<file path="src/rtl/alu_serial_seq_if.sv">
// alu_serial_seq_if: request/response bundle for the bit-serial ALU sequencer.
//   master : drives start, src1, src2, ALU_control; observes the result side.
//   slave  : the sequencer; observes the request side, drives ready, done,
//            result, zero, cout, overflow.
interface alu_serial_seq_if #(
   parameter int unsigned WIDTH = 32
) ();
   logic             start;
   logic [WIDTH-1:0] src1;
   logic [WIDTH-1:0] src2;
   logic [3:0]       ALU_control;
   logic             ready;
   logic             done;
   logic [WIDTH-1:0] result;
   logic             zero;
   logic             cout;
   logic             overflow;

   modport master (
      output start, src1, src2, ALU_control,
      input  ready, done, result, zero, cout, overflow
   );

   modport slave (
      input  start, src1, src2, ALU_control,
      output ready, done, result, zero, cout, overflow
   );
endinterface

</file>
<file path="src/rtl/alu_serial_seq.sv">
// alu_serial_seq: bit-serial ALU. Latches operands and a 4-bit control word on
// an accepted start, evaluates one bit per clock (LSB first) through a single
// slice with a registered carry, then presents result/zero/cout/overflow with a
// one-cycle done pulse.
//   clk   : rising-edge clock
//   rst_n : synchronous, active-low reset
//   bus   : alu_serial_seq_if.slave (start/src1/src2/ALU_control in;
//           ready/done/result/zero/cout/overflow out)
module alu_serial_seq #(
   parameter int unsigned WIDTH = 32
) (
   input logic            clk,
   input logic            rst_n,
   alu_serial_seq_if.slave bus
);
   localparam int unsigned CntW = (WIDTH > 2) ? $clog2(WIDTH) : 1;

   typedef enum logic [1:0] {StIdle, StRun, StFin} state_e;
   typedef enum logic [1:0] {OpNone, OpAnd, OpOr, OpSum} op_e;

   state_e           state_q, state_d;
   logic [WIDTH-1:0] a_q, a_d, b_q, b_d;
   logic [WIDTH-1:0] result_q, result_d;
   logic [3:0]       ctrl_q, ctrl_d;
   logic [CntW-1:0]  cnt_q, cnt_d;
   logic             carry_q, carry_d;
   logic             zero_q, zero_d;
   logic             cout_q, cout_d;
   logic             ovf_q, ovf_d;

   // Decode the incoming word while idle so the carry can be seeded with
   // B_invert at acceptance; decode the latched word otherwise.
   logic [3:0] ctrl_sel;
   logic       a_inv, b_inv, is_arith, is_addsub, is_slt;
   op_e        op_sel;

   assign ctrl_sel = (state_q == StIdle) ? bus.ALU_control : ctrl_q;

   always_comb begin
      a_inv     = 1'b0;
      b_inv     = 1'b0;
      is_arith  = 1'b0;
      is_addsub = 1'b0;
      is_slt    = 1'b0;
      op_sel    = OpNone;
      case (ctrl_sel)
         4'b0000: op_sel = OpAnd;
         4'b0001: op_sel = OpOr;
         4'b0010: begin op_sel = OpSum; is_arith = 1'b1; is_addsub = 1'b1; end
         4'b0110: begin
            op_sel = OpSum; b_inv = 1'b1; is_arith = 1'b1; is_addsub = 1'b1;
         end
         4'b0111: begin
            op_sel = OpSum; b_inv = 1'b1; is_arith = 1'b1; is_slt = 1'b1;
         end
         4'b1100: begin op_sel = OpAnd; a_inv = 1'b1; b_inv = 1'b1; end
         default: op_sel = OpNone;  // unlisted codes produce a zero result
      endcase
   end

   // One ALU slice operating on the current LSB of the operand shift registers.
   logic             a_bit, b_bit, sum_bit, maj_bit, slice_out, slt_bit, last_bit;
   logic [WIDTH-1:0] shifted_res, final_res;

   always_comb begin
      a_bit   = a_q[0] ^ a_inv;
      b_bit   = b_q[0] ^ b_inv;
      sum_bit = a_bit ^ b_bit ^ carry_q;
      maj_bit = (a_bit & b_bit) | (a_bit & carry_q) | (b_bit & carry_q);
      case (op_sel)
         OpAnd:   slice_out = a_bit & b_bit;
         OpOr:    slice_out = a_bit | b_bit;
         OpSum:   slice_out = is_slt ? 1'b0 : sum_bit;
         default: slice_out = 1'b0;
      endcase
      // Result fills from the top so bit 0 lands in place after WIDTH shifts.
      shifted_res = {slice_out, result_q[WIDTH-1:1]};
      // Sign of the true difference: MSB sum corrected by signed overflow.
      slt_bit     = sum_bit ^ (carry_q ^ maj_bit);
      final_res   = is_slt ? {{(WIDTH-1){1'b0}}, slt_bit} : shifted_res;
   end

   assign last_bit = (cnt_q == CntW'(WIDTH - 1));

   always_comb begin
      state_d  = state_q;
      a_d      = a_q;
      b_d      = b_q;
      ctrl_d   = ctrl_q;
      cnt_d    = cnt_q;
      carry_d  = carry_q;
      result_d = result_q;
      zero_d   = zero_q;
      cout_d   = cout_q;
      ovf_d    = ovf_q;
      case (state_q)
         StIdle: begin
            if (bus.start) begin
               a_d      = bus.src1;
               b_d      = bus.src2;
               ctrl_d   = bus.ALU_control;
               cnt_d    = '0;
               carry_d  = b_inv;
               result_d = '0;
               zero_d   = 1'b0;
               cout_d   = 1'b0;
               ovf_d    = 1'b0;
               state_d  = StRun;
            end
         end
         StRun: begin
            a_d      = a_q >> 1;
            b_d      = b_q >> 1;
            carry_d  = maj_bit;
            cnt_d    = cnt_q + CntW'(1);
            result_d = shifted_res;
            if (last_bit) begin
               cnt_d    = '0;
               result_d = final_res;
               zero_d   = (final_res == '0);
               cout_d   = is_arith & maj_bit;
               ovf_d    = is_addsub & (carry_q ^ maj_bit);
               state_d  = StFin;
            end
         end
         StFin:   state_d = StIdle;
         default: state_d = StIdle;
      endcase
   end

   always_ff @(posedge clk) begin
      if (!rst_n) begin
         state_q  <= StIdle;
         a_q      <= '0;
         b_q      <= '0;
         ctrl_q   <= '0;
         cnt_q    <= '0;
         carry_q  <= 1'b0;
         result_q <= '0;
         zero_q   <= 1'b0;
         cout_q   <= 1'b0;
         ovf_q    <= 1'b0;
      end else begin
         state_q  <= state_d;
         a_q      <= a_d;
         b_q      <= b_d;
         ctrl_q   <= ctrl_d;
         cnt_q    <= cnt_d;
         carry_q  <= carry_d;
         result_q <= result_d;
         zero_q   <= zero_d;
         cout_q   <= cout_d;
         ovf_q    <= ovf_d;
      end
   end

   assign bus.ready    = (state_q == StIdle);
   assign bus.done     = (state_q == StFin);
   assign bus.result   = result_q;
   assign bus.zero     = zero_q;
   assign bus.cout     = cout_q;
   assign bus.overflow = ovf_q;
endmodule

</file>
<file path="src/flat_wrapper.sv">
// flat-port wrapper written by rule: the top's interface ports become plain ports
module alu_serial_seq_flat 
#(
   parameter int unsigned WIDTH = 32
)
  (clk, rst_n, bus_start, bus_src1, bus_src2, bus_ALU_control, bus_ready, bus_done, bus_result, bus_zero, bus_cout, bus_overflow);
  alu_serial_seq_if #(.WIDTH(WIDTH)) bus_i ();
  input logic clk;
  input logic rst_n;
  input wire logic [$bits(bus_i.start)-1:0] bus_start;
  input wire logic [$bits(bus_i.src1)-1:0] bus_src1;
  input wire logic [$bits(bus_i.src2)-1:0] bus_src2;
  input wire logic [$bits(bus_i.ALU_control)-1:0] bus_ALU_control;
  output wire logic [$bits(bus_i.ready)-1:0] bus_ready;
  output wire logic [$bits(bus_i.done)-1:0] bus_done;
  output wire logic [$bits(bus_i.result)-1:0] bus_result;
  output wire logic [$bits(bus_i.zero)-1:0] bus_zero;
  output wire logic [$bits(bus_i.cout)-1:0] bus_cout;
  output wire logic [$bits(bus_i.overflow)-1:0] bus_overflow;
  assign bus_i.start = bus_start;
  assign bus_i.src1 = bus_src1;
  assign bus_i.src2 = bus_src2;
  assign bus_i.ALU_control = bus_ALU_control;
  assign bus_ready = bus_i.ready;
  assign bus_done = bus_i.done;
  assign bus_result = bus_i.result;
  assign bus_zero = bus_i.zero;
  assign bus_cout = bus_i.cout;
  assign bus_overflow = bus_i.overflow;
  alu_serial_seq #(.WIDTH(WIDTH)) u_core (.clk(clk), .rst_n(rst_n), .bus(bus_i));
endmodule
</file>
<file path="config.mk">
export PLATFORM = ihp-sg13g2
export DESIGN_NAME = alu_serial_seq_flat
export DESIGN_NICKNAME = d
export VERILOG_FILES = /design/src/rtl/alu_serial_seq_if.sv /design/src/rtl/alu_serial_seq.sv /design/src/flat_wrapper.sv
export SDC_FILE = /design/constraint.sdc
export NUM_CORES = 1
export LEC_CHECK = 0
export BUFFER_PORTS_ARGS = -buffer_cell sg13g2_buf_4
export CORE_AREA = 20 20 223 226
export CTS_CLUSTER_SIZE = 8
export DETAILED_ROUTE_END_ITERATION = 12
export DIE_AREA = 0 0 243 246
export GPL_TIMING_DRIVEN = 0
export PLACE_DENSITY = 0.44
export SLEW_MARGIN = 20
export SYNTH_ARGS = -nofsm -noshare
export SYNTH_HDL_FRONTEND = slang
export SYNTH_SLANG_ARGS = --single-unit
</file>
<file path="constraint.sdc">
create_clock -name clk -period 2.5 [get_ports clk]
set_input_delay 0.25 -clock clk [delete_from_list [all_inputs] [get_ports clk]]
set_output_delay 0.25 -clock clk [all_outputs]
set_load 0.005 [all_outputs]
</file>
# ---- Yosys cells after proc, flatten, opt, wreduce, memory -nomap -nowiden
# Index checks and enable logic that the tools add are counted.
# W data, S select, Z words.
dict set report op_classes {
  mux 32
  addsub 1
  n_reduce_logical 12
  eq_ne 13
  bitwise_logic 14
}
# operator n
set ops {}
lappend ops {{$pmux W32 S2} 3}
lappend ops {{$mux W32} 5}
lappend ops {{$logic_not A32 Y1} 1}
lappend ops {{$mux W1} 11}
lappend ops {{$mux W5} 2}
lappend ops {{$pmux W5 S2} 1}
lappend ops {{$eq A4 B3 Y1 const B} 2}
lappend ops {{$pmux W1 S2} 4}
lappend ops {{$eq A2 B2 Y1 const B} 3}
lappend ops {{$pmux W2 S3} 1}
lappend ops {{$reduce_and A2 Y1} 3}
lappend ops {{$reduce_or A3 Y1} 2}
lappend ops {{$xor A1 B1 Y1} 6}
lappend ops {{$add A5 B1 Y5 const B} 1}
lappend ops {{$and A1 B1 Y1} 5}
lappend ops {{$eq A5 B5 Y1 const B} 1}
lappend ops {{$eq A2 B1 Y1 const B} 2}
lappend ops {{$eq A4 B1 Y1 const B} 1}
lappend ops {{$eq A4 B2 Y1 const B} 1}
lappend ops {{$eq A4 B4 Y1 const B} 1}
lappend ops {{$logic_not A4 Y1} 1}
lappend ops {{$mux W2} 2}
lappend ops {{$mux W4} 1}
lappend ops {{$pmux W2 S2} 1}
lappend ops {{other kinds (8)} 11}
dict set report totals {
  output_inout_bits 37
  elab_cells 82
  register_bits 111
}

# ---- Longest topological paths before layout
# Gate-level depths: netlist of run 1.
dict set report logic_depth {
  word_depth 15
  depth_mapped 10
  mapped_depth_nobuf 8
}

# ---- Least setup slack after synthesis of run 1
# Ideal clock, no wire load.
dict set report synth_timing {
  path_kind {reg-to-reg}
  from {reg u_core.state_q[1]}
  to {reg u_core.result_q[31] (netlist: u_core.bus.result[31])}
  t_required_ns 2.381
  path_stages_with_launch 11
  t_arrival_ns 1.418
  path_slack_ns 0.963
  path_cell_list {dfrbpq_1 buf_8 nor2_2 mux2_2 nor2_2 mux2_1 or3_1 buf_4 xnor2_1 a21o_1 a21o_1}
}
dict set report synth_between {
  elab_chain_cells 13
}
# element line
set synth_lines {}
lappend synth_lines {{from (decl)} alu_serial_seq.sv:21} ;# state_e state_q, state_d;
lappend synth_lines {{from (signal assigned)} alu_serial_seq.sv:133} ;# state_q <= StIdle;
lappend synth_lines {{from (signal assigned)} alu_serial_seq.sv:144} ;# state_q <= state_d;
lappend synth_lines {{$logic_not A2 Y1} {alu_serial_seq.sv:37, alu_serial_seq.sv:96}}
lappend synth_lines {{$mux W4} alu_serial_seq.sv:37} ;# assign ctrl_sel = (state_q == StIdle) ? bus.ALU_control : ctrl_q;
lappend synth_lines {{$eq A4 B3 Y1 / $eq A4 B4 Y1 (equally long branches)} alu_serial_seq.sv:46} ;# case (ctrl_sel)
lappend synth_lines {{$reduce_or A3 Y1 (no line)} n/a}
lappend synth_lines {{$mux W1} alu_serial_seq.sv:46}
lappend synth_lines {{$xor A1 B1 Y1} alu_serial_seq.sv:67} ;# b_bit = b_q[0] ^ b_inv;
lappend synth_lines {{$xor A1 B1 Y1 (2 in a row)} alu_serial_seq.sv:68} ;# sum_bit = a_bit ^ b_bit ^ carry_q;
lappend synth_lines {{$mux W1} alu_serial_seq.sv:73} ;# OpSum: slice_out = is_slt ? 1'b0 : sum_bit;
lappend synth_lines {{$pmux W1 S3} alu_serial_seq.sv:70} ;# case (op_sel)
lappend synth_lines {{$mux W32} alu_serial_seq.sv:80} ;# final_res = is_slt ? {{(WIDTH-1){1'b0}}, slt_bit} : shifted_res;
lappend synth_lines {{$mux W32} alu_serial_seq.sv:117} ;# if (last_bit) begin
lappend synth_lines {{$pmux W32 S2} alu_serial_seq.sv:96} ;# case (state_q)
lappend synth_lines {{to (signal assigned)} alu_serial_seq.sv:150} ;# result_q <= result_d;
lappend synth_lines {{to (decl)} alu_serial_seq.sv:23} ;# logic [WIDTH-1:0] result_q, result_d;
# Parallel ways exist; a longest one is shown, timed or not.
# A chain may end at the register's enable or synchronous reset.

# ---- Final worst setup path of run 1
dict set report layout_timing {
  from {reg u_core.state_q[1]}
  to {reg u_core.result_q[27] (netlist: u_core.bus.result[27])}
}
dict set report layout_between {
  elab_chain_cells 7
}
# element line
set layout_lines {}
lappend layout_lines {{$logic_not A2 Y1} {alu_serial_seq.sv:37, alu_serial_seq.sv:96}}
lappend layout_lines {{$mux W4} alu_serial_seq.sv:37}
lappend layout_lines {{$eq A4 B3 Y1} alu_serial_seq.sv:46}
lappend layout_lines {{$mux W1} alu_serial_seq.sv:46}
lappend layout_lines {{$mux W32} alu_serial_seq.sv:80}
lappend layout_lines {{$mux W32} alu_serial_seq.sv:117}
lappend layout_lines {{$pmux W32 S2} alu_serial_seq.sv:96}
# Parallel ways exist; a longest one is shown, timed or not.

==> results of run 1 <==
==> sequential cells by signal, summed over array words and instances (netlist names) <==
signal,count
u_core.a_q,32
u_core.b_q,32
u_core.bus.cout,1
u_core.bus.overflow,1
u_core.bus.result,32
u_core.bus.zero,1
u_core.carry_q,1
u_core.cnt_q,5
u_core.ctrl_q,4
u_core.state_q,2
==> area by class of cell <==
type,instances,area (um^2),area share [%]
Buffer,50,452,3.33
Clock buffer,17,749,5.52
Clock inverter,1,5.44,0.0401
Inverter,48,261,1.92
Multi-Input combinational cell,431,4030,29.7
Sequential cell,111,5440,40.0
Tie cell,111,806,5.93
Timing Repair Buffer,149,1840,13.6
==> worst min-delay path, cell delays in order <==
cell and delay (ns):
buf_4 0.06, nand3_1 0.04, a21oi_1 0.05
==> metal layers <==
layer	global-route usage, %	part of all wire (%)	up-vias
Metal5	0	0	-
Metal4	0	0.37	0
Metal3	9.82	47	20
Metal2	12.9	52	2186
Metal1	-	-	2722
==> final timing paths <==
check / slack, ns / end / from / cells after the start
hold reg to reg: 0.29 / u_core.bus.result[0] / u_core.bus.result[0] / 2
setup / recovery: 0.60 / u_core.bus.result[27] / u_core.state_q[1] / 12
hold / removal: 0.14 / u_core.ctrl_q[0] / bus_ALU_control[0] / 3
setup reg to reg: 0.60 / u_core.bus.result[27] / u_core.state_q[1] / 12
==> kinds of logic after synthesis <==
logic type / count (synthesis) / share of synthesized area [%]
AOI/OAI and AO/OA: 209 / 20.0
and+or+nand+nor: 210 / 17.5
other: 1 / 0.0712
buffers and inverters: 98 / 7.00
xor gates and xnor gates: 6 / 0.855
DFF: 111 / 53.4
muxes: 6 / 1.14
==> per-stage QoR <==
stage / std cells / setup slack [ns] / util [%]
floorplan: 751 / 0.963 / -
global route: 918 / 0.400 / 33.5
global placement: 856 / 0.724 / 30.8
CTS: 918 / 0.562 / 33.5
detailed placement: 900 / 0.540 / 31.6
finish: 918 / 0.595 / 33.5
==> power groups by stage <==
stage | clock, mW | sequential [mW] | combinational [mW]
after floorplan | 0 | 2.56 | 0.250
after global placement | 0 | 2.57 | 0.392
after detailed placement | 0 | 2.57 | 0.412
after CTS | 1.53 | 2.55 | 0.414
after global routing | 1.59 | 2.55 | 0.465
final | 1.49 | 2.55 | 0.410
==> placed cells by master, fill, tap and decap left out <==
master    count
dfrbpq_1    111
tiehi       111
buf_4       106
buf_1        88
a21oi_1      82
o21ai_1      71
nand2_1      66
nand2b_1     60
inv_1        49
nor2_1       43
a22oi_1      42
buf_16       16
nor4_1       10
a221oi_1      9
buf_8         6
nand3_1       6
xnor2_1       5
a21o_1        5
nor2b_1       4
mux2_2        4
nor2_2        3
and2_1        3
nand4_1       3
nor3_1        3
and3_1        2
nand3b_1      2
mux2_1        2
nor3_2        2
xor2_1        1
nor4_2        1
or3_1         1
or4_1         1
==> results.cfg, run 1 <==
[status]
outcome = complete, but fails checks
failed_checks = fanout limit

[worst_setup_path]
critPathTopFamily = buffers and inverters
crit_chain = buf_8, nor2_2, buf_8, buf_1, mux2_2, nand3_1, nor2_1, nor2_2, buf_8, buf_1, a22oi_1, inv_1
crit_buf_inv = 6
slowest_stage = nand3_1
cpMostUsedCell = buf_8
setup.worst_path.class = reg2reg
worst_ep_required_time_ns = 2.69
crit_path_max_fanout = 8
crit_path_start_kind = flip-flop
slowest_delay_ns = 0.21
worstSetupEndpointType = flip-flop
critPathArrivalTime_ns = 2.09

[synthesis]
ys_seq_area_share_pct = 53.4
yosys_warnings = 1
synth_area_um2 = 10200
synth_cells = 641
ys_types = 31
synthTopCellsByArea = dfrbpq_1, a21oi_1, o21ai_1
yosysMostFrequentCell = dfrbpq_1
synth_top_cell_by_area = dfrbpq_1
synth_top_area_share_pct = 53.4
ys.flop_type = dfrbpq_1
ys_ff_latch = 111
synth_common_cells = dfrbpq_1, a21oi_1, o21ai_1
synth.avg_cell_area_um2 = 15.9

[sta]
finalSetupTns_ns = 0
holdWs_ns = 0.137
worst_pin_slew_ns = 0.411
setup_viol = 0
slew_violations = 0
timing.final.crit_share_pct = 76.2
clock.fmax_ghz = 0.525
drv_fanout = 1
slew_headroom_pct = 83.6
fin_crit_ns = 1.90
hold_viol = 0
worst_clock_skew_ns = 0.00198
rsz0062_at_grt = false

[floorplan]
nWellTaps = 0
die_x_um = 243
rows = 53
die_h_um = 246
die_area_um2 = 59800
core_um2 = 40600
start_util_pct = 25.1
io_pins = 108

[cts]
root_buffer = buf_8
cts_hold_buf = 0
cts.sinks = 111
clkTransAtPathRegs_ns = 0.03
cts_tree = done
clk_path_buf_depth = 2
cts.repair.resized = 0
htree_levels = 4
clk_latency_ns = 0.30
postCtsSetupBuffers = 0
numCtsBuffers = 17

[place]
gp_congestion = 0.495
dp.final_hpwl_mm = 19.9
dpl-instance-area_um2 = 12800
portBuffers = 105

[cells_and_area]
drive_gt1_share_pct = 15.0
final_area_um2 = 13600
diodes = 0
fin_nets = 990
syn2layout_area_growth_pct = 33.3
fillers = 2730

[global_route]
track_usage_pct = 5.62
grt_pass1_vias = 5551
grt-ovfl-total = 0
grt_max_degree = 17
antenna_found_initial = 0
grt_pass1_wl_mm = 38.4

[power]
p_int_mw = 3.66
p_sw_share_pct = 17.6
p_leak_nw = 1750
p_sw_mw = 0.783
p_per_area_nw_per_um2 = 327
clock_power_share_pct = 33.4
seq_power_share_pct = 57.3
comb_power_share_pct = 9.2
total_power_mw = 4.44
ir_worst_vdd_mv = 9.34

[drt]
dr.pass1.iters = 4
vias = 4928
wl_per_cell_um = 27.0
first_iter_violations = 150
wl_metal4_um = 92
viasPerCell = 5.37
antenna_left = 0
routed-wl-metal3_mm = 11.8
drt-total-wl_mm = 24.8
route.detailed.drc = 0
wl_metal2_mm = 13.0

[run]
drv_cap = 0

[min_path]
min_path_type = in2reg
Note: power is estimated with default switching activity, not from simulation.
==> run 2, diff against run 1 <==
==> constraint.sdc (replaced) <==
create_clock -name clk -period 1.94 [get_ports clk]
set_input_delay 0.194 -clock clk [delete_from_list [all_inputs] [get_ports clk]]
set_output_delay 0.194 -clock clk [all_outputs]
set_load 0.005 [all_outputs]
==> results.cfg, run 2 (synthesized netlist as in run 1, its figures left out) <==
[sta]
fin_ws_ns = 0.181
fin_crit_ns = 1.76
drv_fanout = 1
hold_viol = 0
clock.fmax_ghz = 0.568
worst_clock_skew_ns = 0.00205
rsz0062_at_grt = false
slew_headroom_pct = 88.9
timing.final.crit_share_pct = 90.7
worst_pin_slew_ns = 0.279
slew_violations = 0
setup_viol = 0

[worst_setup_path]
r2r_end = u_core.carry_q
crit_chain = buf_8, nor2_2, buf_1, mux2_2, nor3_2, xnor2_1, nor4_2, o21ai_1, a221oi_1
worstSetupEndpointType = flip-flop
crit_path_start_kind = flip-flop
crit_end = u_core.carry_q
worst_ep_required_time_ns = 2.10
crit_path_max_fanout = 5
worstReg2RegStart = u_core.state_q[1]
worst_r2r_path_depth = 9
critPathArrivalTime_ns = 1.92
worstSetupStartpoint = u_core.state_q[1]
slowest_stage = mux2_2
setup.worst_path.class = reg2reg
reg2reg_setup_slack_ns = 0.18
slowest_delay_ns = 0.23

[cells_and_area]
fin_cells = 925
drive_gt1_share_pct = 15.6
multi_input_area_um2 = 4040
regArea_um2 = 5440
fillers = 2727
final_cell_mix = dfrbpq_1, tiehi, buf_4
syn2layout_area_growth_pct = 34.0
diodes = 0
fin_nets = 997
final_area_um2 = 13600

[cts]
cts_tree = done
clkTransAtPathRegs_ns = 0.03
htree_levels = 4
cts.sinks = 111
root_buffer = buf_8
clk_latency_ns = 0.30
numCtsBuffers = 17
clk_path_buf_depth = 2

[power]
p_per_area_nw_per_um2 = 420
p_leak_nw = 1750
total_power_mw = 5.73
ir_worst_vdd_mv = 12.1

[floorplan]
start_util_pct = 25.1
die_h_um = 246
die_area_um2 = 59800
core_um2 = 40600
io_pins = 108
nWellTaps = 0
die_x_um = 243
rows = 53

[status]
failed_checks = fanout limit
outcome = complete, but fails checks

[drt]
wl_per_cell_um = 26.9
dr.pass1.iters = 4
route.detailed.drc = 0
antenna_left = 0
first_iter_violations = 131
vias = 4961
viasPerCell = 5.36
drt-total-wl_mm = 24.9

[global_route]
grt_max_degree = 17
antenna_found_initial = 0
grt-ovfl-total = 0
track_usage_pct = 5.62
grt_pass1_vias = 5551
grt_pass1_wl_mm = 38.4

[run]
drv_cap = 0

[place]
gp_congestion = 0.495
dp.final_hpwl_mm = 19.9
dpl.cell_count = 900
dp_slack_ns = -0.00571
portBuffers = 105
dpl-instance-area_um2 = 12800

[min_path]
min_path_type = in2reg
-- run 2: final cells by class --
class / count / area share, %
buffer: 50 / 3.31
clock buffer: 17 / 5.49
clock inverter: 1 / 0.0399
inverter: 48 / 1.91
multi-input combinational: 431 / 29.6
sequential: 111 / 39.8
tie: 111 / 5.90
timing repair buffer: 156 / 13.9
-- run 2: how the worst min path moves through the flow --
stage	startpoint	end	depth (start not counted)
5_1_grt	bus_ALU_control[1]	u_core.ctrl_q[1]	3
3_5_place_dp	u_core.bus.overflow	u_core.bus.overflow	2
4_1_cts	bus_ALU_control[0]	u_core.ctrl_q[0]	3
3_3_place_gp	u_core.bus.zero	u_core.bus.zero	2
6_report	bus_ALU_control[1]	u_core.ctrl_q[1]	3
2_1_floorplan	u_core.bus.overflow	u_core.bus.overflow	2
-- run 2: critical path: cells and delay by family (launching register included) --
kind            cells  cell delay (ns)
compound gates      2             0.29
xor+xnor            1             0.19
buf+inv             2             0.22
flops               1             0.18
mux                 1             0.23
simple gates        3             0.50
-- run 2: power breakdown --
group / internal [mW] / switching [mW]
Sequential: 3.24 / 0.0401
Clock: 1.24 / 0.676
Combinational: 0.238 / 0.297
Total: 4.72 / 1.01
-- run 2: stage by stage --
stage                     util, %  setup TNS (ns)  hold WS (ns)
final                        33.6               0        0.0802
after global routing         33.6               0        0.0606
after CTS                    33.5               0        0.0567
after detailed placement     31.6        -0.00995         0.284
after global placement       30.8               0         0.283
after floorplan                 -               0         0.270
-- run 2: timing repair --
action                                  CTS  global route
endpoints found under the setup margin    0            46
endpoints found under the hold margin     0             0
hold buffers                              0             0
setup buffers                             0             7
resized for setup                         0             6
-- run 2: routing by layer --
layer | track usage [%] | wire, um | share of wire [%] | vias to the layer above
Metal4 | 0 | 46 | 0.18 | 0
Metal3 | 9.82 | 11800 | 47 | 20
Metal2 | 12.9 | 13000 | 52 | 2203
Metal1 | - | - | - | 2738
Metal5 | 0 | 0 | 0 | -
==> run 3, diff against run 2 <==
--- a/config.mk
+++ b/config.mk
@@ -7,6 +7,7 @@
 export LEC_CHECK = 0
 export BUFFER_PORTS_ARGS = -buffer_cell sg13g2_buf_4
 export CORE_AREA = 20 20 223 226
+export CTS_BUF_LIST = sg13g2_buf_4
 export CTS_CLUSTER_SIZE = 8
 export DETAILED_ROUTE_END_ITERATION = 12
 export DIE_AREA = 0 0 243 246
==> results.cfg, run 3 (synthesized netlist as in run 1, its figures left out) <==
[status]
outcome = complete, but fails checks
failed_checks = fanout limit

[worst_setup_path]
reg2reg_setup_slack_ns = 0.17
crit_end = u_core.carry_q
slowest_stage = mux2_2
worstSetupEndpointType = flip-flop
worst-path-stages = 9
slowest_delay_ns = 0.23
worst_ep_required_time_ns = 2.11
crit_path_max_fanout = 5
critPathArrivalTime_ns = 1.94
worst_r2r_path_depth = 9
r2r_end = u_core.carry_q
worstSetupStartpoint = u_core.state_q[1]
crit_path_start_kind = flip-flop
setup.worst_path.class = reg2reg
critPathTopFamily = simple AND/OR/NAND/NOR gates
crit_buf_inv = 2
worstReg2RegStart = u_core.state_q[1]
crit_chain = buf_8, nor2_2, buf_1, mux2_2, nor3_2, xnor2_1, nor4_2, o21ai_1, a221oi_1

[drt]
wl_metal2_mm = 12.8
first_iter_violations = 134
antenna_left = 0
drt-total-wl_mm = 24.9
dr.pass1.iters = 4
viasPerCell = 5.40
vias = 4982
wl_metal4_um = 118
route.detailed.drc = 0
wl_per_cell_um = 27.0
routed-wl-metal3_mm = 11.9

[cts]
clk_path_buf_depth = 2
clk_latency_ns = 0.31
clkTransAtPathRegs_ns = 0.06
htree_levels = 4
cts.sinks = 111
cts_tree = done
root_buffer = buf_4
numCtsBuffers = 17

[power]
comb_power_share_pct = 11.5
p_int_mw = 3.78
ir_worst_vdd_mv = 5.68
p_sw_share_pct = 18.3
p_per_area_nw_per_um2 = 353
total_power_mw = 4.64
p_leak_nw = 1760
p_sw_mw = 0.850
clock_power_share_pct = 18.1
seq_power_share_pct = 70.4

[cells_and_area]
multi_input_area_um2 = 4040
final_area_um2 = 13100
final_cell_mix = buf_4, dfrbpq_1, tiehi
fillers = 2763
fin_cells = 923
regArea_um2 = 5440
fin_nets = 995
syn2layout_area_growth_pct = 29.0
drive_gt1_share_pct = 15.9
final_common_cell = buf_4
fin_util_pct = 32.4
diodes = 0

[global_route]
grt_pass1_vias = 5549
track_usage_pct = 5.62
antenna_found_initial = 0
grt_pass1_wl_mm = 38.4
grt_max_degree = 17
grt-ovfl-total = 0

[sta]
timing.final.crit_share_pct = 91.3
clock.fmax_ghz = 0.565
finalSetupTns_ns = 0
slew_headroom_pct = 89.4
worst_pin_slew_ns = 0.265
worst_clock_skew_ns = 0.00840
setup_viol = 0
fin_crit_ns = 1.77
slew_violations = 0
holdWs_ns = 0.0673
hold_viol = 0
drv_fanout = 1
fin_ws_ns = 0.169

[floorplan]
die_area_um2 = 59800
start_util_pct = 25.1
io_pins = 108
rows = 53
core_um2 = 40600
nWellTaps = 0
die_x_um = 243
die_h_um = 246

[place]
dpl.cell_count = 900
dp_slack_ns = -0.00571
dpl-instance-area_um2 = 12800
dp.final_hpwl_mm = 19.9
portBuffers = 105
gp_congestion = 0.495

[min_path]
min_path_type = in2reg

[run]
drv_cap = 0
-- run 3: worst min-delay path by stage --
stage	startpoint	endpoint	slack [ns]	depth (start not counted)
finish	bus_ALU_control[1]	u_core.ctrl_q[1]	0.07	3
global route	bus_ALU_control[1]	u_core.ctrl_q[1]	0.02	3
CTS	bus_ALU_control[0]	u_core.ctrl_q[0]	0.04	3
detailed placement	u_core.bus.overflow	u_core.bus.overflow	0.28	2
global placement	u_core.bus.zero	u_core.bus.zero	0.28	2
floorplan	u_core.bus.overflow	u_core.bus.overflow	0.27	2
-- run 3: final cells by class --
type | count | share of cell area, %
flip-flops and latches | 111 | 41.4
multi-input cells | 431 | 30.7
repair buffers | 154 | 14.4
tie cells | 111 | 6.13
plain buffers | 50 | 3.44
inverters | 48 | 1.99
clock buffers | 17 | 1.88
clock inverters | 1 | 0.0414
-- run 3: tightest hold or removal path, cell delays in order --
cell and delay (ns):
buf_4 0.06, nand3_1 0.04, a21oi_1 0.05
-- run 3: per-layer routing --
metal	up-vias	part of all wire [%]	global-route usage [%]
Metal1	2734	-	-
Metal3	31	48	9.99
Metal4	0	0.47	0
Metal5	-	0	0
Metal2	2217	52	12.7
-- run 3: power by group through the flow --
stage,clock network (mW),registers (mW),logic [mW]
floorplan,0,3.30,0.322
global placement,0,3.31,0.505
detailed placement,0,3.31,0.531
CTS,0.896,3.26,0.534
global route,0.968,3.26,0.606
finish,0.839,3.26,0.535
-- run 3: repair_timing --
item | CTS | global route
setup buffers | 1 | 4
hold buffers | 0 | 0
gates resized for setup | 0 | 9
pin swaps | 0 | 1
endpoints found under the setup margin | 12 | 53
gates cloned | 0 | 0
